`config.mk`:
```
export PLATFORM = asap7
export DESIGN_NAME = pc_sequencer_flat
export DESIGN_NICKNAME = d
export VERILOG_FILES = /design/src/rtl/cpu_pkg.sv /design/src/rtl/pc_sequencer_if.sv /design/src/rtl/branch_cond_eval.sv /design/src/rtl/pc_sequencer.sv /design/src/flat_wrapper.sv
export SDC_FILE = /design/constraint.sdc
export NUM_CORES = 1
export LEC_CHECK = 0
export CAP_MARGIN = 20
export CORE_ASPECT_RATIO = 0.75
export CORE_MARGIN = 1.5
export CORE_UTILIZATION = 64
export CORNER = TC
export CTS_CLUSTER_DIAMETER = 20
export DETAILED_ROUTE_END_ITERATION = 10
export DONT_BUFFER_PORTS = 1
export GPL_TIMING_DRIVEN = 0
export HOLD_SLACK_MARGIN = 12.0
export PLACE_DENSITY = 0.79
export SYNTH_ARGS = -nofsm -noshare
export SYNTH_HDL_FRONTEND = slang
export SYNTH_SLANG_ARGS = --single-unit
export TNS_END_PERCENT = 50
```
`constraint.sdc`:
```
# times in ps, capacitances in fF
create_clock -name clk -period 390 [get_ports clk]
set_input_delay 19.5 -clock clk [delete_from_list [all_inputs] [get_ports clk]]
set_output_delay 19.5 -clock clk [all_outputs]
set_load 5 [all_outputs]
```
`src/rtl/cpu_pkg.sv`:
```
`default_nettype none
//------------------------------------------------------------------------------
// Module   : cpu_pkg
// Purpose  : Shared definitions for the 16-bit core front end: condition
//            codes, flag bit positions, branch types and the PC sequencer
//            state encoding.
// Revision : 1.0  initial release
//------------------------------------------------------------------------------
package cpu_pkg;

   // Branch condition codes
   localparam logic [2:0] COND_NEQ    = 3'b000;
   localparam logic [2:0] COND_EQ     = 3'b001;
   localparam logic [2:0] COND_GT     = 3'b010;
   localparam logic [2:0] COND_LT     = 3'b011;
   localparam logic [2:0] COND_GTE    = 3'b100;
   localparam logic [2:0] COND_LTE    = 3'b101;
   localparam logic [2:0] COND_OVFL   = 3'b110;
   localparam logic [2:0] COND_UNCOND = 3'b111;

   // Flag register bit positions, packed as {Z,V,N}
   localparam int FLAG_Z = 2;
   localparam int FLAG_V = 1;
   localparam int FLAG_N = 0;

   // Branch flavours
   localparam logic BR_TYPE_B  = 1'b0;   // PC-relative immediate
   localparam logic BR_TYPE_BR = 1'b1;   // register target

   // PC sequencer states
   typedef enum logic [0:0] {
      RUN    = 1'b0,
      HALTED = 1'b1
   } state_t;

endpackage : cpu_pkg
`default_nettype wire

```
`src/rtl/pc_sequencer_if.sv`:
```
`default_nettype none
//------------------------------------------------------------------------------
// Module   : pc_sequencer_if
// Purpose  : Bundles the decode-side branch/halt/flag inputs and the fetch-
//            side outputs of the PC sequencer.
// Ports    : master - decode/fetch side (drives requests, observes PC)
//            slave  - pc_sequencer side
// Revision : 1.0  initial release
//------------------------------------------------------------------------------
interface pc_sequencer_if #(
   parameter int CNT_W = 16
);
   // decode -> sequencer
   logic              stall_i;
   logic              br_valid_i;
   logic              br_type_i;
   logic [2:0]        br_cond_i;
   logic [8:0]        br_imm_i;
   logic [15:0]       br_pc_i;
   logic [15:0]       br_reg_i;
   logic              halt_i;
   logic [2:0]        flag_we_i;
   logic [2:0]        flag_in_i;
   // sequencer -> fetch/decode
   logic [15:0]       pc_o;
   logic              fetch_valid_o;
   logic              flush_o;
   logic              halted_o;
   logic [2:0]        flags_o;
   logic [CNT_W-1:0]  taken_cnt_o;

   modport master (
      output stall_i, br_valid_i, br_type_i, br_cond_i, br_imm_i,
             br_pc_i, br_reg_i, halt_i, flag_we_i, flag_in_i,
      input  pc_o, fetch_valid_o, flush_o, halted_o, flags_o, taken_cnt_o
   );

   modport slave (
      input  stall_i, br_valid_i, br_type_i, br_cond_i, br_imm_i,
             br_pc_i, br_reg_i, halt_i, flag_we_i, flag_in_i,
      output pc_o, fetch_valid_o, flush_o, halted_o, flags_o, taken_cnt_o
   );

endinterface : pc_sequencer_if
`default_nettype wire

```
`src/rtl/branch_cond_eval.sv`:
```
`default_nettype none
//------------------------------------------------------------------------------
// Module   : branch_cond_eval
// Purpose  : Combinational branch condition evaluator.
// Ports    : i_cond   - condition code
//            i_flags  - effective {Z,V,N}
//            o_taken  - condition holds
// Revision : 1.0  initial release
//------------------------------------------------------------------------------
module branch_cond_eval
   import cpu_pkg::*;
(
   input  wire logic [2:0] i_cond,
   input  wire logic [2:0] i_flags,
   output logic            o_taken
);

   logic w_z;
   logic w_v;
   logic w_n;

   assign w_z = i_flags[FLAG_Z];
   assign w_v = i_flags[FLAG_V];
   assign w_n = i_flags[FLAG_N];

   always_comb begin
      o_taken = 1'b0;
      case (i_cond)
         COND_NEQ    : o_taken = ~w_z;
         COND_EQ     : o_taken =  w_z;
         COND_GT     : o_taken = ~w_z & ~w_n;
         COND_LT     : o_taken =  w_n;
         COND_GTE    : o_taken =  w_z | ~w_n;
         COND_LTE    : o_taken =  w_z |  w_n;
         COND_OVFL   : o_taken =  w_v;
         COND_UNCOND : o_taken =  1'b1;
         default     : o_taken =  1'b0;
      endcase
   end

endmodule : branch_cond_eval
`default_nettype wire

```
`src/rtl/pc_sequencer.sv`:
```
`default_nettype none
//------------------------------------------------------------------------------
// Module   : pc_sequencer
// Purpose  : Architectural PC and {Z,V,N} flag register of the 16-bit core.
//            Selects hold / +2 / PC-relative / register branch / halt each
//            cycle, evaluates branch conditions with same-cycle flag bypass,
//            raises the IF/ID flush and counts taken branches.
// Ports    : clk   - core clock, rising edge
//            rst_n - asynchronous active-low reset
//            bus   - pc_sequencer_if.slave (decode inputs, fetch outputs)
// Revision : 1.0  initial release
//------------------------------------------------------------------------------
module pc_sequencer
   import cpu_pkg::*;
#(
   parameter logic [15:0] RESET_PC = 16'h0000,
   parameter int          CNT_W    = 16
)(
   input  wire logic      clk,
   input  wire logic      rst_n,
   pc_sequencer_if.slave  bus
);

   localparam logic [15:0]      c_PC_STEP = 16'd2;
   localparam logic [CNT_W-1:0] c_CNT_ONE = {{(CNT_W-1){1'b0}}, 1'b1};

   state_t            r_state;
   state_t            w_state_nxt;
   logic [15:0]       r_pc;
   logic [15:0]       w_pc_nxt;
   logic [2:0]        r_flags;
   logic [2:0]        w_flags_nxt;
   logic [2:0]        w_eff_flags;
   logic [CNT_W-1:0]  r_cnt;
   logic [CNT_W-1:0]  w_cnt_nxt;
   logic              r_fetch_valid;
   logic              w_cond_true;
   logic              w_taken;
   logic              w_flush;
   logic [15:0]       w_imm_off;
   logic [15:0]       w_target;

   // Per-bit flag writes and the bypass view used for condition evaluation.
   for (genvar gi = 0; gi < 3; gi++) begin : g_flag
      assign w_flags_nxt[gi] = bus.flag_we_i[gi] ? bus.flag_in_i[gi] : r_flags[gi];
      assign w_eff_flags[gi] = bus.flag_we_i[gi] ? bus.flag_in_i[gi] : r_flags[gi];
   end

   branch_cond_eval u_cond (
      .i_cond  (bus.br_cond_i),
      .i_flags (w_eff_flags),
      .o_taken (w_cond_true)
   );

   // Word offset: sign-extend the 9-bit immediate and scale by 2.
   assign w_imm_off = {{6{bus.br_imm_i[8]}}, bus.br_imm_i, 1'b0};
   assign w_target  = (bus.br_type_i == BR_TYPE_BR) ? bus.br_reg_i
                                                    : (bus.br_pc_i + c_PC_STEP + w_imm_off);

   assign w_taken = bus.br_valid_i & ~bus.stall_i & (r_state == RUN) & w_cond_true;

   // Next-state / next-PC selection
   always_comb begin
      w_state_nxt = r_state;
      w_pc_nxt    = r_pc;
      w_cnt_nxt   = r_cnt;
      w_flush     = 1'b0;
      case (r_state)
         RUN: begin
            if (w_taken) begin
               // A same-cycle halt is on the wrong path and is dropped.
               w_pc_nxt  = w_target;
               w_cnt_nxt = r_cnt + c_CNT_ONE;
               w_flush   = 1'b1;
            end else if (bus.halt_i && !bus.stall_i) begin
               w_state_nxt = HALTED;
            end else if (bus.stall_i) begin
               w_pc_nxt = r_pc;
            end else begin
               w_pc_nxt = r_pc + c_PC_STEP;
            end
         end
         HALTED: begin
            w_state_nxt = HALTED;
         end
         default: begin
            w_state_nxt = RUN;
         end
      endcase
   end

   always_ff @(posedge clk or negedge rst_n) begin
      if (!rst_n) begin
         r_state       <= RUN;
         r_pc          <= RESET_PC;
         r_flags       <= 3'b000;
         r_cnt         <= '0;
         r_fetch_valid <= 1'b0;
      end else begin
         r_state       <= w_state_nxt;
         r_pc          <= w_pc_nxt;
         r_flags       <= w_flags_nxt;   // older instructions still retire while halted
         r_cnt         <= w_cnt_nxt;
         // Low for the first cycle out of reset and whenever halted.
         r_fetch_valid <= (w_state_nxt == RUN);
      end
   end

   assign bus.pc_o          = r_pc;
   assign bus.fetch_valid_o = r_fetch_valid;
   assign bus.flush_o       = w_flush;
   assign bus.halted_o      = (r_state == HALTED);
   assign bus.flags_o       = r_flags;
   assign bus.taken_cnt_o   = r_cnt;

endmodule : pc_sequencer
`default_nettype wire

```
`src/flat_wrapper.sv`:
```
// flat-port wrapper written by rule: the top's interface ports become plain ports
module pc_sequencer_flat import cpu_pkg::*;
#(
   parameter logic [15:0] RESET_PC = 16'h0000,
   parameter int          CNT_W    = 16
)
  (clk, rst_n, bus_stall_i, bus_br_valid_i, bus_br_type_i, bus_br_cond_i, bus_br_imm_i, bus_br_pc_i, bus_br_reg_i, bus_halt_i, bus_flag_we_i, bus_flag_in_i, bus_pc_o, bus_fetch_valid_o, bus_flush_o, bus_halted_o, bus_flags_o, bus_taken_cnt_o);
  pc_sequencer_if #(.CNT_W(CNT_W)) bus_i ();
  input  wire logic clk;
  input  wire logic rst_n;
  input wire logic [$bits(bus_i.stall_i)-1:0] bus_stall_i;
  input wire logic [$bits(bus_i.br_valid_i)-1:0] bus_br_valid_i;
  input wire logic [$bits(bus_i.br_type_i)-1:0] bus_br_type_i;
  input wire logic [$bits(bus_i.br_cond_i)-1:0] bus_br_cond_i;
  input wire logic [$bits(bus_i.br_imm_i)-1:0] bus_br_imm_i;
  input wire logic [$bits(bus_i.br_pc_i)-1:0] bus_br_pc_i;
  input wire logic [$bits(bus_i.br_reg_i)-1:0] bus_br_reg_i;
  input wire logic [$bits(bus_i.halt_i)-1:0] bus_halt_i;
  input wire logic [$bits(bus_i.flag_we_i)-1:0] bus_flag_we_i;
  input wire logic [$bits(bus_i.flag_in_i)-1:0] bus_flag_in_i;
  output wire logic [$bits(bus_i.pc_o)-1:0] bus_pc_o;
  output wire logic [$bits(bus_i.fetch_valid_o)-1:0] bus_fetch_valid_o;
  output wire logic [$bits(bus_i.flush_o)-1:0] bus_flush_o;
  output wire logic [$bits(bus_i.halted_o)-1:0] bus_halted_o;
  output wire logic [$bits(bus_i.flags_o)-1:0] bus_flags_o;
  output wire logic [$bits(bus_i.taken_cnt_o)-1:0] bus_taken_cnt_o;
  assign bus_i.stall_i = bus_stall_i;
  assign bus_i.br_valid_i = bus_br_valid_i;
  assign bus_i.br_type_i = bus_br_type_i;
  assign bus_i.br_cond_i = bus_br_cond_i;
  assign bus_i.br_imm_i = bus_br_imm_i;
  assign bus_i.br_pc_i = bus_br_pc_i;
  assign bus_i.br_reg_i = bus_br_reg_i;
  assign bus_i.halt_i = bus_halt_i;
  assign bus_i.flag_we_i = bus_flag_we_i;
  assign bus_i.flag_in_i = bus_flag_in_i;
  assign bus_pc_o = bus_i.pc_o;
  assign bus_fetch_valid_o = bus_i.fetch_valid_o;
  assign bus_flush_o = bus_i.flush_o;
  assign bus_halted_o = bus_i.halted_o;
  assign bus_flags_o = bus_i.flags_o;
  assign bus_taken_cnt_o = bus_i.taken_cnt_o;
  pc_sequencer #(.RESET_PC(RESET_PC), .CNT_W(CNT_W)) u_core (.clk(clk), .rst_n(rst_n), .bus(bus_i));
endmodule
```
`asap7_excerpts/config.mk`:
```
# Some lines of asap7/config.mk
# The design's config.mk overrides what is set with ?=.
export DONT_USE_CELLS          = *x1p*_ASAP7* *xp*_ASAP7*
export DONT_USE_CELLS          += SDF* ICG*
export IO_PLACER_H             ?= M4
export IO_PLACER_V             ?= M5
export PLACE_DENSITY ?= 0.60
export MIN_ROUTING_LAYER       ?= M2
export MIN_CLK_ROUTING_LAYER   ?= M4
export MAX_ROUTING_LAYER       ?= M7
```
`asap7_excerpts/tech.lef`:
```
# Some lines of asap7/lef/asap7_tech_1x_201209.lef
LAYER M1
  TYPE ROUTING ;
  DIRECTION VERTICAL ;
  PITCH 0.036 ;
  WIDTH 0.018 ;
END M1
LAYER M2
  TYPE ROUTING ;
  DIRECTION HORIZONTAL ;
  WIDTH 0.018 ;
  PITCH 0.045 0.036 ;
END M2
LAYER M3
  TYPE ROUTING ;
  DIRECTION VERTICAL ;
  PITCH 0.036 ;
  WIDTH 0.018 ;
END M3
LAYER M4
  TYPE ROUTING ;
  DIRECTION HORIZONTAL ;
  PITCH 0.048 ;
  WIDTH 0.024 ;
END M4
LAYER M5
  TYPE ROUTING ;
  DIRECTION VERTICAL ;
  PITCH 0.048 ;
  WIDTH 0.024 ;
END M5
LAYER M6
  TYPE ROUTING ;
  DIRECTION HORIZONTAL ;
  PITCH 0.064 ;
  WIDTH 0.032 ;
END M6
LAYER M7
  TYPE ROUTING ;
  DIRECTION VERTICAL ;
  PITCH 0.064 ;
  WIDTH 0.032 ;
  TYPE ROUTING ;
  DIRECTION VERTICAL ;
END M7
# Some lines of asap7/lef/asap7sc7p5t_28_R_1x_220121a.lef
SITE asap7sc7p5t
  CLASS CORE ;
  SIZE 0.054 BY 0.270 ;
END asap7sc7p5t
```
`asap7_excerpts/setRC.tcl`:
```
# Some lines of asap7/setRC.tcl
# kohm/um and fF/um, for estimates until the routed wires are extracted.
set_layer_rc -layer M2 -resistance 4.62311E-02 -capacitance 1.84542E-01
set_layer_rc -layer M3 -resistance 3.63251E-02 -capacitance 1.53955E-01
set_layer_rc -layer M4 -resistance 2.03083E-02 -capacitance 1.89434E-01
set_layer_rc -layer M5 -resistance 1.93005E-02 -capacitance 1.71593E-01
set_layer_rc -layer M6 -resistance 1.18619E-02 -capacitance 1.76146E-01
set_layer_rc -layer M7 -resistance 1.25311E-02 -capacitance 1.47030E-01
set_wire_rc -signal -resistance 3.23151E-02 -capacitance 1.73323E-01
set_wire_rc -clock -resistance 5.13971E-02 -capacitance 1.44549E-01
```
`asap7_excerpts/cells.lib`:
```
/* Excerpt of the cell library that the flow read, with its values unchanged. It holds, for a
   selection of cell families, the type with the most instances after synthesis of the first run. It
   also covers part of the worst setup path after layout of the first run. Delay tables are given
   for some arcs of that path, cut to the rows and columns near its slews and loads. Further tables
   are examples, with their first few index points only. All files have the units and conditions of
   the first. Other cells, attributes and tables are omitted. */
/* asap7/lib/NLDM/asap7sc7p5t_AO_RVT_TT_nldm_211120.lib.gz */
library (asap7sc7p5t_AO_RVT_TT_nldm_211120) {
  delay_model : table_lookup;
  capacitive_load_unit (1,ff);
  leakage_power_unit : "1pW";
  time_unit : "1ps";
  voltage_unit : "1V";
  nom_temperature : 25;
  nom_voltage : 0.7;
  operating_conditions (PVT_0P7V_25C) {
    process : 1;
    temperature : 25;
    voltage : 0.7;
  }
  cell (AO21x1_ASAP7_75t_R) {
    area : 0.08748;
    leakage_power () {
      value : 121.333;
    }
    pin (Y) {
      direction : output;
      function : "(A1 * A2) + (B)";
      max_capacitance : 46.08;
    }
    pin (A1) {
      direction : input;
      capacitance : 0.556025;
    }
    pin (A2) {
      direction : input;
      capacitance : 0.57002;
    }
    pin (B) {
      direction : input;
      capacitance : 0.570737;
    }
  }
}
/* asap7/lib/NLDM/asap7sc7p5t_INVBUF_RVT_TT_nldm_220122.lib.gz */
library (asap7sc7p5t_INVBUF_RVT_TT_nldm_211120) {
  cell (INVx1_ASAP7_75t_R) {
    area : 0.04374;
    leakage_power () {
      value : 51.1588;
    }
    pin (Y) {
      direction : output;
      function : "!A";
      max_capacitance : 46.08;
    }
    pin (A) {
      direction : input;
      capacitance : 0.619928;
    }
  }
}
/* asap7/lib/NLDM/asap7sc7p5t_SEQ_RVT_TT_nldm_220123.lib */
library (asap7sc7p5t_SEQ_RVT_TT_nldm_220123) {
  lu_table_template (delay_template_7x7) {
    variable_1 : input_net_transition;
    variable_2 : total_output_net_capacitance;
  }
  power_lut_template (passive_power_template_7x1) {
    variable_1 : input_transition_time;
  }
  cell (DFFASRHQNx1_ASAP7_75t_R) {
    area : 0.37908;
    leakage_power () {
      value : 288.555;
    }
    pin (QN) {
      direction : output;
      function : "IQN";
      max_capacitance : 46.08;
      timing () {
        related_pin : "CLK";
        timing_sense : non_unate;
        timing_type : rising_edge;
        cell_fall (delay_template_7x7) {
          index_1 ("20, 40");
          index_2 ("2.88, 5.76");
          values ( \
            "72.3062, 85.7377", \
            "77.9739, 91.4094" \
          );
        }
      }
    }
    pin (CLK) {
      direction : input;
      capacitance : 0.462899;
      internal_power () {
        when : "(!D * !RESETN * !SETN * !QN)";
        rise_power (passive_power_template_7x1) {
          index_1 ("5, 10, 20");
          values ( \
            "0.267014, 0.264108, 0.259228" \
          );
        }
      }
    }
    pin (D) {
      direction : input;
      capacitance : 0.561679;
    }
    pin (RESETN) {
      direction : input;
      capacitance : 0.73979;
    }
    pin (SETN) {
      direction : input;
      capacitance : 1.07945;
    }
    ff (IQN,IQNN) {
      clear : "!SETN";
      clocked_on : "CLK";
      next_state : "!D";
      preset : "!RESETN";
    }
  }
}
/* asap7/lib/NLDM/asap7sc7p5t_SIMPLE_RVT_TT_nldm_211120.lib.gz */
library (asap7sc7p5t_SIMPLE_RVT_TT_nldm_211120) {
  lu_table_template (delay_template_7x7_x1) {
    variable_1 : input_net_transition;
    variable_2 : total_output_net_capacitance;
  }
  power_lut_template (power_template_7x7_x1) {
    variable_1 : input_transition_time;
    variable_2 : total_output_net_capacitance;
  }
  cell (AND2x2_ASAP7_75t_R) {
    area : 0.08748;
    leakage_power () {
      value : 149.786;
    }
    pin (Y) {
      direction : output;
      function : "(A * B)";
      max_capacitance : 92.16;
    }
    pin (A) {
      direction : input;
      capacitance : 0.483326;
    }
    pin (B) {
      direction : input;
      capacitance : 0.526322;
    }
  }
  cell (AND4x1_ASAP7_75t_R) {
    area : 0.10206;
    pin (Y) {
      direction : output;
      function : "(A * B * C * D)";
      max_capacitance : 46.08;
      timing () {
        related_pin : "D";
        timing_sense : positive_unate;
        timing_type : combinational;
        cell_rise (delay_template_7x7_x1) {
          index_1 ("5, 10, 20");
          index_2 ("0.72, 1.44");
          values ( \
            "29.5886, 33.749", \
            "30.4969, 34.6569", \
            "32.0554, 36.2086" \
          );
        }
      }
    }
    pin (A) {
      direction : input;
      capacitance : 0.59462;
    }
    pin (B) {
      direction : input;
      capacitance : 0.552521;
    }
    pin (C) {
      direction : input;
      capacitance : 0.549304;
    }
    pin (D) {
      direction : input;
      capacitance : 0.567779;
    }
  }
  cell (NOR2x1_ASAP7_75t_R) {
    area : 0.08748;
    pin (Y) {
      direction : output;
      function : "(!A * !B)";
      max_capacitance : 46.08;
      timing () {
        related_pin : "B";
        timing_sense : negative_unate;
        timing_type : combinational;
        cell_rise (delay_template_7x7_x1) {
          index_1 ("5, 10, 20, 40");
          index_2 ("0.72, 1.44");
          values ( \
            "8.21993, 11.1629", \
            "9.71345, 12.7294", \
            "12.2779, 15.8252", \
            "15.6756, 20.4139" \
          );
        }
      }
    }
    pin (A) {
      direction : input;
      capacitance : 1.00136;
    }
    pin (B) {
      direction : input;
      capacitance : 1.01718;
    }
  }
  cell (OR3x1_ASAP7_75t_R) {
    area : 0.08748;
    pin (Y) {
      direction : output;
      function : "(A) + (B) + (C)";
      max_capacitance : 46.08;
      timing () {
        related_pin : "C";
        timing_sense : positive_unate;
        timing_type : combinational;
        cell_rise (delay_template_7x7_x1) {
          index_1 ("10, 20");
          index_2 ("0.72, 1.44");
          values ( \
            "16.0139, 19.159", \
            "19.1532, 22.2542" \
          );
        }
        cell_fall (delay_template_7x7_x1) {
          index_1 ("10, 20, 40, 80");
          index_2 ("1.44, 2.88, 5.76, 11.52");
          values ( \
            "32.6708, 38.621, 48.8835, 68.0187", \
            "34.7543, 40.6799, 50.9759, 70.111", \
            "38.4776, 44.4442, 54.7112, 73.8859", \
            "43.9123, 50.0861, 60.5315, 79.814" \
          );
        }
      }
    }
    pin (A) {
      direction : input;
      capacitance : 0.591509;
    }
    pin (B) {
      direction : input;
      capacitance : 0.553062;
    }
    pin (C) {
      direction : input;
      capacitance : 0.553348;
    }
  }
  cell (OR5x1_ASAP7_75t_R) {
    area : 0.11664;
    pin (Y) {
      direction : output;
      function : "(A) + (B) + (C) + (D) + (E)";
      max_capacitance : 46.08;
      timing () {
        related_pin : "E";
        timing_sense : positive_unate;
        timing_type : combinational;
        cell_fall (delay_template_7x7_x1) {
          index_1 ("10, 20, 40");
          index_2 ("0.72, 1.44, 2.88, 5.76");
          values ( \
            "46.5301, 51.051, 58.3369, 70.1981", \
            "48.4148, 52.9409, 60.2208, 72.0801", \
            "51.6454, 56.1852, 63.4548, 75.3126" \
          );
        }
      }
    }
    pin (A) {
      direction : input;
      capacitance : 0.516661;
    }
    pin (B) {
      direction : input;
      capacitance : 0.469667;
    }
    pin (C) {
      direction : input;
      capacitance : 0.468006;
    }
    pin (D) {
      direction : input;
      capacitance : 0.468636;
    }
    pin (E) {
      direction : input;
      capacitance : 0.505944;
    }
  }
  cell (XNOR2x2_ASAP7_75t_R) {
    area : 0.16038;
    leakage_power () {
      value : 236.537;
    }
    pin (Y) {
      direction : output;
      function : "(A * B) + (!A * !B)";
      max_capacitance : 92.16;
      internal_power () {
        related_pin : "B";
        when : "!A";
        rise_power (power_template_7x7_x1) {
          index_1 ("5, 10");
          index_2 ("1.44, 2.88");
          values ( \
            "0.489691, 0.497529", \
            "0.485732, 0.493245" \
          );
        }
      }
    }
    pin (A) {
      direction : input;
      capacitance : 0.972655;
    }
    pin (B) {
      direction : input;
      capacitance : 0.940348;
    }
  }
}
```
Use of the excerpt's cells after synthesis of the first run:

Cells by type
* INVx1: number 57, area 2.493 sq um
* DFFASRHQNx1: number 37, area 14.026 sq um
* XNOR2x2: number 28, area 4.491 sq um
* AND2x2: number 25, area 2.187 sq um
* AO21x1: number 25, area 2.187 sq um
* OR3x1: number 25, area 2.187 sq um
* NOR2x1: number 18, area 1.575 sq um
* AND4x1: number 9, area 0.919 sq um
* OR5x1: number 4, area 0.467 sq um
* other types (32): number 181, area 20.704 sq um
* all cells: number 409, area 51.234 sq um

Cell delays on the worst setup path of the routed design of the first run:

Loads are pin plus wire capacitance. Wire resistance can move a delay away from a plain table lookup.

* kind: flip-flop to flip-flop
* clock arrival at the launching flip-flop: 55.5 ps

Arc by arc
* DFFASRHQNx1: arc CLK->QN, edges rise->fall, wire delay to the input 0.0 ps, input slew 39.6 ps, fanout 5, load 4.25 fF, cell delay 84.0 ps
* OR5x1: arc C->Y, edges fall->fall, wire delay to the input 0.5 ps, input slew 49.2 ps, fanout 5, load 3.69 fF, cell delay 66.6 ps
* OR5x1: arc E->Y, edges fall->fall, wire delay to the input 0.3 ps, input slew 38.6 ps, fanout 3, load 2.38 fF, cell delay 60.6 ps
* OR3x1: arc C->Y, edges fall->fall, wire delay to the input 0.2 ps, input slew 29.2 ps, fanout 4, load 3.76 fF, cell delay 45.3 ps
* OR3x1: arc C->Y, edges fall->fall, wire delay to the input 0.5 ps, input slew 33.8 ps, fanout 2, load 1.77 fF, cell delay 38.6 ps
* NOR2x1: arc B->Y, edges fall->rise, wire delay to the input 0.1 ps, input slew 19.9 ps, fanout 2, load 1.26 fF, cell delay 14.8 ps
* AND4x1: arc D->Y, edges rise->rise, wire delay to the input 0.1 ps, input slew 18.9 ps, fanout 1, load 0.64 fF, cell delay 31.4 ps
* OR3x1: arc C->Y, edges rise->rise, wire delay to the input 0.1 ps, input slew 14.1 ps, fanout 1, load 0.60 fF, cell delay 16.8 ps

* arrival time: 415.3 ps
* required time: 429.2 ps
* setup slack: 13.9 ps

==> summary.txt, run 1 <==
Run status
  – Status: completed

CTS
  – Worst-path clk slew: 40 ps
  – CTS H-Tree Depth: 2
  – Max clock buf depth: 2
  – Clk Latency, worst-skew pair: 55 ps
  – Root buffer cell: BUFx2
  – CTS Buf Count: 5
  – Clock Sink Count: 37
  – CTS tree: done

Global route
  – Remaining Overflow, GRT: 0
  – Pin count of the biggest net entering global routing: 38
  – Number of global-route vias before repair: 3789
  – Total GRT Usage: 9.58%
  – First-pass GRT wire length: 1780 um

STA
  – Clock skew: 6.04 ps
  – Final Critical Period: 376 ps
  – Worst-Margin Slew: 160 ps
  – Final Hold Viols: 0
  – Max Fclk: 2660 MHz
  – Final Cycle Share: 96.4%
  – RSZ-0062 raised after global routing: false
  – Setup tns final: 0 ps
  – Slew Limit Headroom: 50.0%
  – Final slew viol count: 0
  – Setup Viol. Count Final: 0

Synth
  – Sequential-to-total area share from yosys stat: 27.4%
  – Syn Std Cell Area: 51.2 um^2
  – Syn_area_per_cell: 0.125 um^2
  – Yosys cell types: 41
  – Yosys warns: 1
  – Ys flop type: DFFASRHQNx1
  – FF+latch count, synth: 37
  – Post-synth top area share: 27.4%
  – Largest cells by area after synthesis: DFFASRHQNx1, XNOR2x2, XOR2x2
  – Ys async rst share: 100%
  – Syn Inst Count: 409
  – Top cell type by total area after synthesis: DFFASRHQNx1

Critical path
  – Cell depth of the worst flop-to-flop path: 7
  – Critical R2R Capture: u_core.bus.pc_o[15]$_DFFE_PN0P_
  – Crit. End Element: register
  – Worst EP required: 429 ps
  – Crit path to: u_core.bus.pc_o[15]$_DFFE_PN0P_
  – Crit path from: u_core.bus.pc_o[3]$_DFFE_PN0P_
  – Critical path class: register to register
  – Reg2reg start: u_core.bus.pc_o[3]$_DFFE_PN0P_
  – Worst R2R Setup Slack: 14 ps
  – Crit path max fanout: 5
  – Crit path DAT: 415 ps
  – Crit path launch type: register

Finish
  – Layout Cells excl Fill: 545
  – Layout cell share with drive strength beyond 1: 40.3%
  – FILL cells: 415
  – Area Overhead vs Synth: 13.1%
  – Design area: 58.0 um^2
  – Layout Nets: 545
  – Antenna diodes: 0

Placement
  – Port buffer count: 0
  – Placed Cells incl. Taps: 501
  – Post-DP HPWL: 920 um
  – GP Congestion: 0.562
  – Placed cell area: 54.4 um^2

Route
  – Remaining DRCs: 0
  – Vias per inst: 7.30
  – Routed wire length: 1130 um
  – DR vias: 3977
  – Detail Route Antenna Nets: 0
  – Wire per inst: 2.08 um
  – First drt pass iteration count: 4
  – Initial DRC count: 67

Floorplanning
  – FP Rows: 28
  – Die W: 13.3 um
  – Die area: 143 um^2
  – Core area: 78.0 um^2
  – Die Ht: 10.7 um
  – Initial Util: 65.7%
  – Top-level port count: 94

Min path
  – Hold Crit Start: bus_br_reg_i[9]
  – Worst Hold Class: primary input to register

Job
  – Max Cap Viol: 0

Power and ir drop
  – PD cells: 4450 nW/um^2
  – Leak Pwr: 45.2 nW
  – Peak supply drop: 2.15 mV
layer usage:
metal | track usage, % | routed length (um)
M2 | 19.5 | 381
M3 | 18.5 | 497
M4 | 5.33 | 179
M5 | 3.66 | 73
M6 | 0 | 0
M7 | 0 | 0
kinds of logic (layout without fill, tap and decap cells):
family | count (synthesis) | count (layout) | share of synthesized area (%)
compound gates | 105 | 105 | 24.0
xor+xnor | 45 | 45 | 14.1
fa+ha+maj | 5 | 5 | 1.42
buf+inv | 72 | 116 | 7.03
flops | 37 | 37 | 27.4
other cells | 1 | 37 | 0.0854
simple gates | 144 | 144 | 26.0
metrics by stage:
step	util [%]	power, mW	hold WS, ps	setup slack (ps)
3_3_place_gp	69.8	0.178	-0.896	14.7
3_5_place_dp	69.8	0.179	-0.974	13.4
4_1_cts	74.0	0.258	12.7	9.14
6_report	74.3	0.258	15.6	13.9
5_1_grt	74.3	0.267	13.7	5.56
2_1_floorplan	-	0.172	-1.66	38.9
cells in the final DEF, fill, tap and decap left out, drive strengths merged, types with 3 or more instances in the layout:
cell       instances
NAND2             23
AND4               9
OAI22              3
XOR2              16
OR4                8
OA211             15
INV               60
OA22               4
AND3              10
OAI21              4
OR2               16
AO221              6
XNOR2             29
AO22               3
AND2              25
MAJ                4
AOI22              3
BUF               56
OR5                4
TIEHI             37
AOI21              8
AND5               3
DFFASRHQN         37
OR3               25
NOR2              18
OA21              24
AOI211             3
AO21              26
synth_stat cells (6+ instances only):
library cell	n
AND4x1	9
OR3x1	25
AND3x1	10
OA21x2	24
OA211x2	15
AO221x1	6
XNOR2x2	28
AND2x2	25
OR2x2	16
DFFASRHQNx1	37
OR4x1	8
XOR2x2	16
NOR2x1	18
INVx1	57
NAND2x1	22
BUFx2	10
AO21x1	25
AOI21x1	8
sequential cells by signal, summed over array words and instances, names as in the netlist:
name / count
u_core.bus.pc_o: 16
u_core.bus.taken_cnt_o: 16
u_core.bus.flags_o: 3
u_core.bus.fetch_valid_o: 1
u_core.bus.halted_o: 1
where the power goes:
part | internal [mW] | switching [mW] | leakage [nW] | total [mW]
Clock | 0.0320 | 0.0410 | 0.972 | 0.0730
Sequential | 0.0820 | 0.00263 | 6.31 | 0.0846
Combinational | 0.0503 | 0.0502 | 37.9 | 0.100
Total | 0.164 | 0.0937 | 45.2 | 0.258
critical path, stage by stage, from the launching register on:
cell and delay, ps:
DFFASRHQNx1 84, OR5x1 67, OR5x1 61, OR3x1 45, OR3x1 39, NOR2x1 15
AND4x1 31, OR3x1 17
what timing repair did:
item	in CTS	in global routing
hold buffers	33	2
gates resized for setup	2	0
setup buffers	0	1
endpoints found under the hold margin	52	2
pin swaps	0	1
setup endpoints to repair	1	2
worst min-delay path by stage:
| stage | endpoint | cells past startpoint |
|---|---|---|
| after CTS | u_core.bus.pc_o[8]$_DFFE_PN0P_ | 3 |
| after global placement | u_core.bus.pc_o[15]$_DFFE_PN0P_ | 0 |
| final | u_core.bus.pc_o[9]$_DFFE_PN0P_ | 5 |
| after global routing | u_core.bus.flags_o[0]$_DFF_PN0_ | 4 |
| after detailed placement | u_core.bus.pc_o[15]$_DFFE_PN0P_ | 0 |
| after floorplan | u_core.bus.fetch_valid_o$_DFF_PN0_ | 0 |
layout make-up:
cell class              count  area (um^2)  area share, %
inverters                  59         2.62           4.53
clock inverters             1        0.117          0.201
tie cells                  37         1.62           2.79
repair buffers             36         2.64           4.55
flip-flops and latches     37         14.0           24.2
multi-input cells         299         33.6           57.9
clock buffers               7        0.714           1.23
well taps                  56         1.63           2.82
plain buffers              13         1.02           1.76
Power figures use the tool's default switching activity.
==> run 2: changes to the inputs <==
- ABC_AREA: default -> 1
- MAX_ROUTING_LAYER: default -> M5
==> run 2 against run 1 <==
Against the previous run:
- critical path depth rose by 5
- global-route usage rose by 2.1 points
- clock power fell by 14%
- clock-buffer cell count did not move
- cell area rose by 6.0%
- largest cell class unchanged
- worst setup slack improved by 13 ps
==> summary.txt, run 2 <==
Critical path
  – Crit path launch type: register (unchanged)
  – Critical path class: register to register (unchanged)
  – Worst EP required: 426 ps (was 429 ps)
  – Crit path max fanout: 10 (was 5)
  – Crit. End Element: register (unchanged)
  – Crit path DAT: 399 ps (was 415 ps)

Global route
  – Remaining Overflow, GRT: 0 (unchanged)
  – Number of global-route vias before repair: 3722 (was 3789)
  – First-pass GRT wire length: 1750 um (was 1780 um)
  – Total GRT Usage: 11.6% (was 9.58%)
  – Pin count of the biggest net entering global routing: 31 (was 38)

Finish
  – Antenna diodes: 0 (unchanged)
  – FILL cells: 422 (was 415)
  – Most frequent cells in the layout: INVx1, BUFx2, NAND2x1, XOR2x2, NOR2x1 (was INVx1, BUFx2, DFFASRHQNx1, TIEHIx1, XNOR2x2)
  – Area Overhead vs Synth: 15.7% (was 13.1%)
  – Layout Nets: 607 (was 545)
  – Layout cell share with drive strength beyond 1: 32.7% (was 40.3%)
  – Commonest non-fill, non-tap cell in the layout: INVx1 (unchanged)

Route
  – DR vias: 3949 (was 3977)
  – Detail Route Antenna Nets: 0 (unchanged)
  – WL M4: 148 um (was 179 um)
  – Routed wire length: 1100 um (was 1130 um)
  – Vias per inst: 6.51 (was 7.30)
  – Wl on M2: 410 um (was 381 um)
  – Wire per inst: 1.81 um (was 2.08 um)
  – Initial DRC count: 94 (was 67)
  – Remaining DRCs: 0 (unchanged)
  – First drt pass iteration count: 4 (unchanged)
  – M3 WL: 473 um (was 497 um)

Placement
  – Port buffer count: 0 (unchanged)
  – Pre-CTS WS: 61.4 ps (was 13.4 ps)
  – GP Congestion: 0.612 (was 0.562)
  – Post-DP HPWL: 862 um (was 920 um)

Power and ir drop
  – Power, Total: 0.427 mW (was 0.258 mW)
  – PD cells: 6950 nW/um^2 (was 4450 nW/um^2)
  – Sw power: 0.190 mW (was 0.0937 mW)
  – Gate power share: 53.1% (was 38.9%)
  – P_int: 0.237 mW (was 0.164 mW)
  – Leak Pwr: 45.3 nW (was 45.2 nW)
  – Clock power share: 14.8% (was 28.3%)
  – Flop pwr share: 32.2% (was 32.8%)
  – Switching Fraction: 44.4% (was 36.3%)
  – Peak supply drop: 3.29 mV (was 2.15 mV)

STA
  – Final Critical Period: 363 ps (was 376 ps)
  – Final Hold Viols: 0 (unchanged)
  – Setup Viol. Count Final: 0 (unchanged)
  – Final slew viol count: 0 (unchanged)
  – Final WS setup: 26.7 ps (was 13.9 ps)
  – Max Fclk: 2750 MHz (was 2660 MHz)
  – Final hold slack: 14.2 ps (was 15.6 ps)
  – Clock skew: 6.04 ps (about the same)
  – Final Cycle Share: 93.2% (was 96.4%)
  – Setup tns final: 0 ps (unchanged)
  – Slew Limit Headroom: 58.2% (was 50.0%)
  – Worst-Margin Slew: 134 ps (was 160 ps)
  – RSZ-0062 raised after global routing: false (unchanged)

Synth
  – FF+latch count, synth: 37 (unchanged)
  – Syn Std Cell Area: 53.1 um^2 (was 51.2 um^2)
  – Post-synth top cells: INVx1, NAND2x1, XOR2x2, NOR2x1 (was INVx1, DFFASRHQNx1, XNOR2x2)
  – Yosys warns: 1 (unchanged)
  – Top-count cell post-synth: INVx1 (unchanged)
  – Yosys cell types: 23 (was 41)
  – Post-synth top area share: 26.4% (was 27.4%)
  – Sequential-to-total area share from yosys stat: 26.4% (was 27.4%)
  – Largest cells by area after synthesis: DFFASRHQNx1, XOR2x2, NAND2x1 (was DFFASRHQNx1, XNOR2x2, XOR2x2)
  – Ys flop type: DFFASRHQNx1 (unchanged)
  – Top cell type by total area after synthesis: DFFASRHQNx1 (unchanged)
  – Ys async rst share: 100% (unchanged)
  – Syn_area_per_cell: 0.119 um^2 (was 0.125 um^2)
  – Syn Inst Count: 446 (was 409)

Floorplanning
  – Die area: 147 um^2 (was 143 um^2)
  – Top-level port count: 94 (unchanged)
  – Initial Util: 67.0% (was 65.7%)
  – Die W: 13.5 um (was 13.3 um)
  – FP Rows: 28 (unchanged)
  – Die Ht: 10.9 um (was 10.7 um)
  – Core area: 79.2 um^2 (was 78.0 um^2)

CTS
  – Root buffer cell: BUFx2 (unchanged)
  – CTS Buf Count: 5 (unchanged)
  – CTS tree: done (unchanged)
  – Clock Sink Count: 37 (unchanged)
  – Post-cts resize count: 0 (was 2)
  – Worst-path clk slew: 36 ps (was 40 ps)
  – Clk Latency, worst-skew pair: 53 ps (was 55 ps)
  – Post-CTS Hold Fix Bufs: 57 (was 33)
  – Post-CTS setup buffers: 0 (unchanged)
  – CTS H-Tree Depth: 2 (unchanged)
  – Max clock buf depth: 2 (unchanged)

Run status
  – Status: completed (unchanged)

Min path
  – Worst Hold Class: primary input to register (unchanged)

Job
  – Max Cap Viol: 0 (unchanged)
[run 2: cell types whose count changed in the layout (fill, tap and decap cells not counted), sizes merged, moves of 25 or more]
cell,change
XNOR2,-29
XOR2,+34
OAI21,+33
AOI21,+28
NOR2,+25
NAND2,+29
[run 2: routing by layer]
layer	track usage, %	part of all wire [%]	up-vias
M7	-	0	-
M6	-	0	0
M5	2.68	5.7	0
M4	3.64	14	60
M3	16.0	43	266
M2	21.7	37	2061
M1	-	-	1562
[run 2: kinds of logic after synthesis]
logic type,share of synthesized area [%]
other,0.0824
DFF,26.4
and+or+nand+nor,24.9
xor gates and xnor gates,15.1
buffers and inverters,8.27
adders and majority gates,0.385
AOI/OAI and AO/OA,24.9
[run 2: power by group through the flow]
stage          registers, mW  logic (mW)  clock network, mW
2_1_floorplan          0.138       0.199                  0
3_3_place_gp           0.140       0.211                  0
3_5_place_dp           0.140       0.214                  0
4_1_cts                0.137       0.226             0.0639
5_1_grt                0.139       0.237             0.0673
6_report               0.137       0.227             0.0631
[run 2: area by class of cell]
class	count	area [um^2]	area share (%)
multi-input cells	317	34.6	56.4
clock buffers	7	0.612	0.997
inverters	79	3.47	5.65
well taps	56	1.63	2.66
flip-flops and latches	37	14.0	22.8
clock inverters	1	0.0729	0.119
repair buffers	61	4.45	7.24
tie cells	37	1.62	2.64
plain buffers	12	0.919	1.50
[run 2: worst max-delay path, cell delays in order, from the launching register on]
cell and delay, ps:
DFFASRHQNx1 69, NAND2x1 23, NAND2x1 11, BUFx2 19, INVx1 10, OA21x2 22, OAI21x1 10, AOI21x1 49
INVx2 29, BUFx3 39, AO21x1 30, OAI21x1 12, BUFx2 18
[run 2: stage by stage]
step | std cells | instance area (um^2) | utilization [%]
floorplan | 482 | 54.6 | -
global placement | 538 | 56.3 | 71.1
detailed placement | 538 | 56.3 | 71.1
CTS | 603 | 61.1 | 77.2
global route | 607 | 61.4 | 77.5
finish | 607 | 61.4 | 77.5
[run 2: path summary, 6_finish.rpt]
kind,start,endpoint,slack (ps),depth (start not counted)
setup reg to reg,u_core.bus.flags_o[0]$_DFF_PN0_,u_core.bus.pc_o[5]$_DFFE_PN0P_,27,12
hold / removal,bus_br_reg_i[3],u_core.bus.pc_o[3]$_DFFE_PN0P_,14,5
hold reg to reg,u_core.bus.taken_cnt_o[13]$_DFFE_PN0P_,u_core.bus.taken_cnt_o[13]$_DFFE_PN0P_,64,1
min in group asynchronous,rst_n,u_core.bus.pc_o[5]$_DFFE_PN0P_,25,5
setup / recovery,u_core.bus.flags_o[0]$_DFF_PN0_,u_core.bus.pc_o[5]$_DFFE_PN0P_,27,12
max in group asynchronous,rst_n,u_core.bus.pc_o[3]$_DFFE_PN0P_,310,5
==> run 3: changes to the inputs <==
- CORE_UTILIZATION: 64 -> 45
- PLACE_DENSITY: 0.79 -> 0.59
==> run 3 against run 2 <==
Against the previous run:
- total power increased by 2.1%
- critical path depth unchanged
- wire length increased by 0.91%
- sequential share of layout area decreased by 0.076 points
- flip-flop and latch count unchanged
- core utilization decreased by 24 points
- via count decreased by 2.8%
- die area increased by 31%
- largest cell class unchanged
- worst setup slack improved by 2.9 ps
==> summary.txt, run 3 (synthesis results as in run 2) <==
Critical path
  – Critical R2R Capture: u_core.bus.pc_o[5]$_DFFE_PN0P_ (unchanged)
  – Worst EP required: 432 ps (was 426 ps)
  – Critical path class: register to register (unchanged)
  – Crit path from: u_core.bus.flags_o[0]$_DFF_PN0_ (unchanged)
  – Crit path to: u_core.bus.pc_o[5]$_DFFE_PN0P_ (unchanged)
  – Crit. End Element: register (unchanged)
  – Worst R2R Setup Slack: 30 ps (was 27 ps)
  – Crit path buffers/inverters: 5 (unchanged)
  – Cell depth of the worst flop-to-flop path: 12 (unchanged)
  – Slowest stage delay, CP: 66 ps (was 69 ps)
  – CP delay by family, top: compound AO/OA/AOI/OAI gates (unchanged)
  – CP Depth: 12 (unchanged)
  – Critical-path cell list: NAND2x1, NAND2x1, BUFx2, INVx1, OA21x2, OAI21x1, AOI21x1, INVx2, BUFx3, AO21x1, OAI21x1, BUFx2 (unchanged)
  – Reg2reg start: u_core.bus.flags_o[0]$_DFF_PN0_ (unchanged)
  – Crit path launch type: register (unchanged)
  – Crit path max fanout: 10 (unchanged)
  – Crit path DAT: 402 ps (was 399 ps)
  – Slowest CP cell: DFFASRHQNx1 (unchanged)

Global route
  – Grt M2 use: 17.1% (was 21.7%)
  – Number of global-route vias before repair: 3703 (was 3722)
  – GR Layer Usage M3: 12.3% (was 16.0%)
  – Pin count of the biggest net entering global routing: 25 (was 31)
  – Busiest grt layer: M2 (unchanged)
  – Total GRT Usage: 9.26% (was 11.6%)
  – Remaining Overflow, GRT: 0 (unchanged)
  – Routing usage on M4: 3.43% (was 3.64%)
  – First-pass GRT wire length: 1780 um (was 1750 um)

Placement
  – Post-DP HPWL: 892 um (was 862 um)
  – Pre-CTS WS: 54.5 ps (was 61.4 ps)
  – GP Congestion: 0.597 (was 0.612)
  – Port buffer count: 0 (unchanged)

STA
  – Setup tns final: 0 ps (unchanged)
  – Setup Viol. Count Final: 0 (unchanged)
  – Final Hold Viols: 0 (unchanged)
  – Final Cycle Share: 92.4% (was 93.2%)
  – Worst-Margin Slew: 117 ps (was 134 ps)
  – Clock skew: 3.50 ps (was 6.04 ps)
  – Final slew viol count: 0 (unchanged)
  – Slew Limit Headroom: 63.4% (was 58.2%)
  – Final Critical Period: 360 ps (was 363 ps)
  – Final WS setup: 29.6 ps (was 26.7 ps)
  – Max Fclk: 2770 MHz (was 2750 MHz)
  – RSZ-0062 raised after global routing: false (unchanged)

Route
  – Remaining DRCs: 0 (unchanged)
  – M3 WL: 446 um (was 473 um)
  – Routed wire length: 1110 um (was 1100 um)
  – Wl on M2: 475 um (was 410 um)
  – Initial DRC count: 86 (was 94)
  – First drt pass iteration count: 2 (was 4)
  – Wire per inst: 1.80 um (was 1.81 um)
  – WL M4: 120 um (was 148 um)
  – Detail Route Antenna Nets: 0 (unchanged)
  – Vias per inst: 6.24 (was 6.51)
  – DR vias: 3838 (was 3949)

Finish
  – Layout cell share with drive strength beyond 1: 32.2% (was 32.7%)
  – Most frequent cells in the layout: INVx1, BUFx2, NAND2x1, XOR2x2, NOR2x1 (unchanged)
  – Layout Nets: 603 (was 607)
  – Area Overhead vs Synth: 16.1% (was 15.7%)
  – Antenna diodes: 0 (unchanged)
  – Commonest non-fill, non-tap cell in the layout: INVx1 (unchanged)

Power and ir drop
  – PD cells: 7080 nW/um^2 (was 6950 nW/um^2)
  – Leak Pwr: 45.3 nW (about the same)
  – Peak supply drop: 1.80 mV (was 3.29 mV)
  – Power, Total: 0.436 mW (was 0.427 mW)

CTS
  – Worst-path clk slew: 24 ps (was 36 ps)
  – Post-CTS setup buffers: 0 (unchanged)
  – Post-cts resize count: 0 (unchanged)
  – CTS H-Tree Depth: 2 (unchanged)
  – Max clock buf depth: 2 (unchanged)
  – CTS Buf Count: 5 (unchanged)
  – CTS tree: done (unchanged)
  – Clock Sink Count: 37 (unchanged)
  – Clk Latency, worst-skew pair: 57 ps (was 53 ps)
  – Root buffer cell: BUFx4 (was BUFx2)
  – Post-CTS Hold Fix Bufs: 57 (unchanged)

Min path
  – Worst Hold Class: primary input to register (unchanged)
  – Hold Crit Start: bus_br_reg_i[8] (was bus_br_reg_i[3])

Floorplanning
  – Die Ht: 12.4 um (was 10.9 um)
  – Top-level port count: 94 (unchanged)
  – FP Rows: 34 (was 28)
  – Die W: 15.5 um (was 13.5 um)
  – Core area: 115 um^2 (was 79.2 um^2)
  – Initial Util: 46.3% (was 67.0%)
  – Die area: 193 um^2 (was 147 um^2)

Run status
  – Status: completed (unchanged)

Job
  – Max Cap Viol: 0 (unchanged)
-- run 3: layer usage --
layer | part of all wire (%) | vias up
M4 | 11 | 56
M2 | 43 | 2033
M6 | 0 | 0
M5 | 5.8 | 0
M7 | 0 | -
M3 | 40 | 195
M1 | - | 1554
-- run 3: worst register-to-register path, stage delays in order (launching register included) --
cell and delay, ps:
DFFASRHQNx1 66, NAND2x1 24, NAND2x1 12, BUFx2 19
INVx1 10, OA21x2 22, OAI21x1 10, AOI21x1 50
INVx2 31, BUFx3 40, AO21x1 33, OAI21x1 12
BUFx2 18
-- run 3: worst min-delay path by stage --
stage / endpoint / slack (ps) / cells after the start
floorplan: u_core.bus.fetch_valid_o$_DFF_PN0_ / -2 / 0
global placement: u_core.bus.flags_o[2]$_DFF_PN0_ / -0.9 / 0
detailed placement: u_core.bus.flags_o[2]$_DFF_PN0_ / -1 / 0
CTS: u_core.bus.pc_o[8]$_DFFE_PN0P_ / 12 / 5
global route: u_core.bus.pc_o[8]$_DFFE_PN0P_ / 13 / 5
finish: u_core.bus.pc_o[8]$_DFFE_PN0P_ / 12 / 5
-- run 3: layout make-up --
class	instances	area, um^2
fill	649	52.9
multi-input combinational	317	34.6
sequential	37	14.0
timing repair buffer	57	4.16
inverter	79	3.47
tap	68	1.98
tie	37	1.62
buffer	12	0.919
clock buffer	7	0.758
clock inverter	1	0.0729
-- run 3: power by group --
part / internal (mW) / total [mW] / switching, mW / leakage (nW)
Sequential: 0.120 / 0.137 / 0.0173 / 6.50
Clock: 0.0353 / 0.0741 / 0.0388 / 0.981
Combinational: 0.0921 / 0.225 / 0.133 / 37.8
-- run 3: through the flow --
step | instance area, um^2 | cells | hold WS [ps] | utilization [%]
finish | 61.6 | 615 | 12.4 | 53.8
floorplan | 54.6 | 482 | -1.66 | -
global route | 61.6 | 615 | 13.3 | 53.8
CTS | 61.6 | 615 | 12.5 | 53.8
global placement | 56.6 | 550 | -0.882 | 49.5
detailed placement | 56.6 | 550 | -0.953 | 49.5
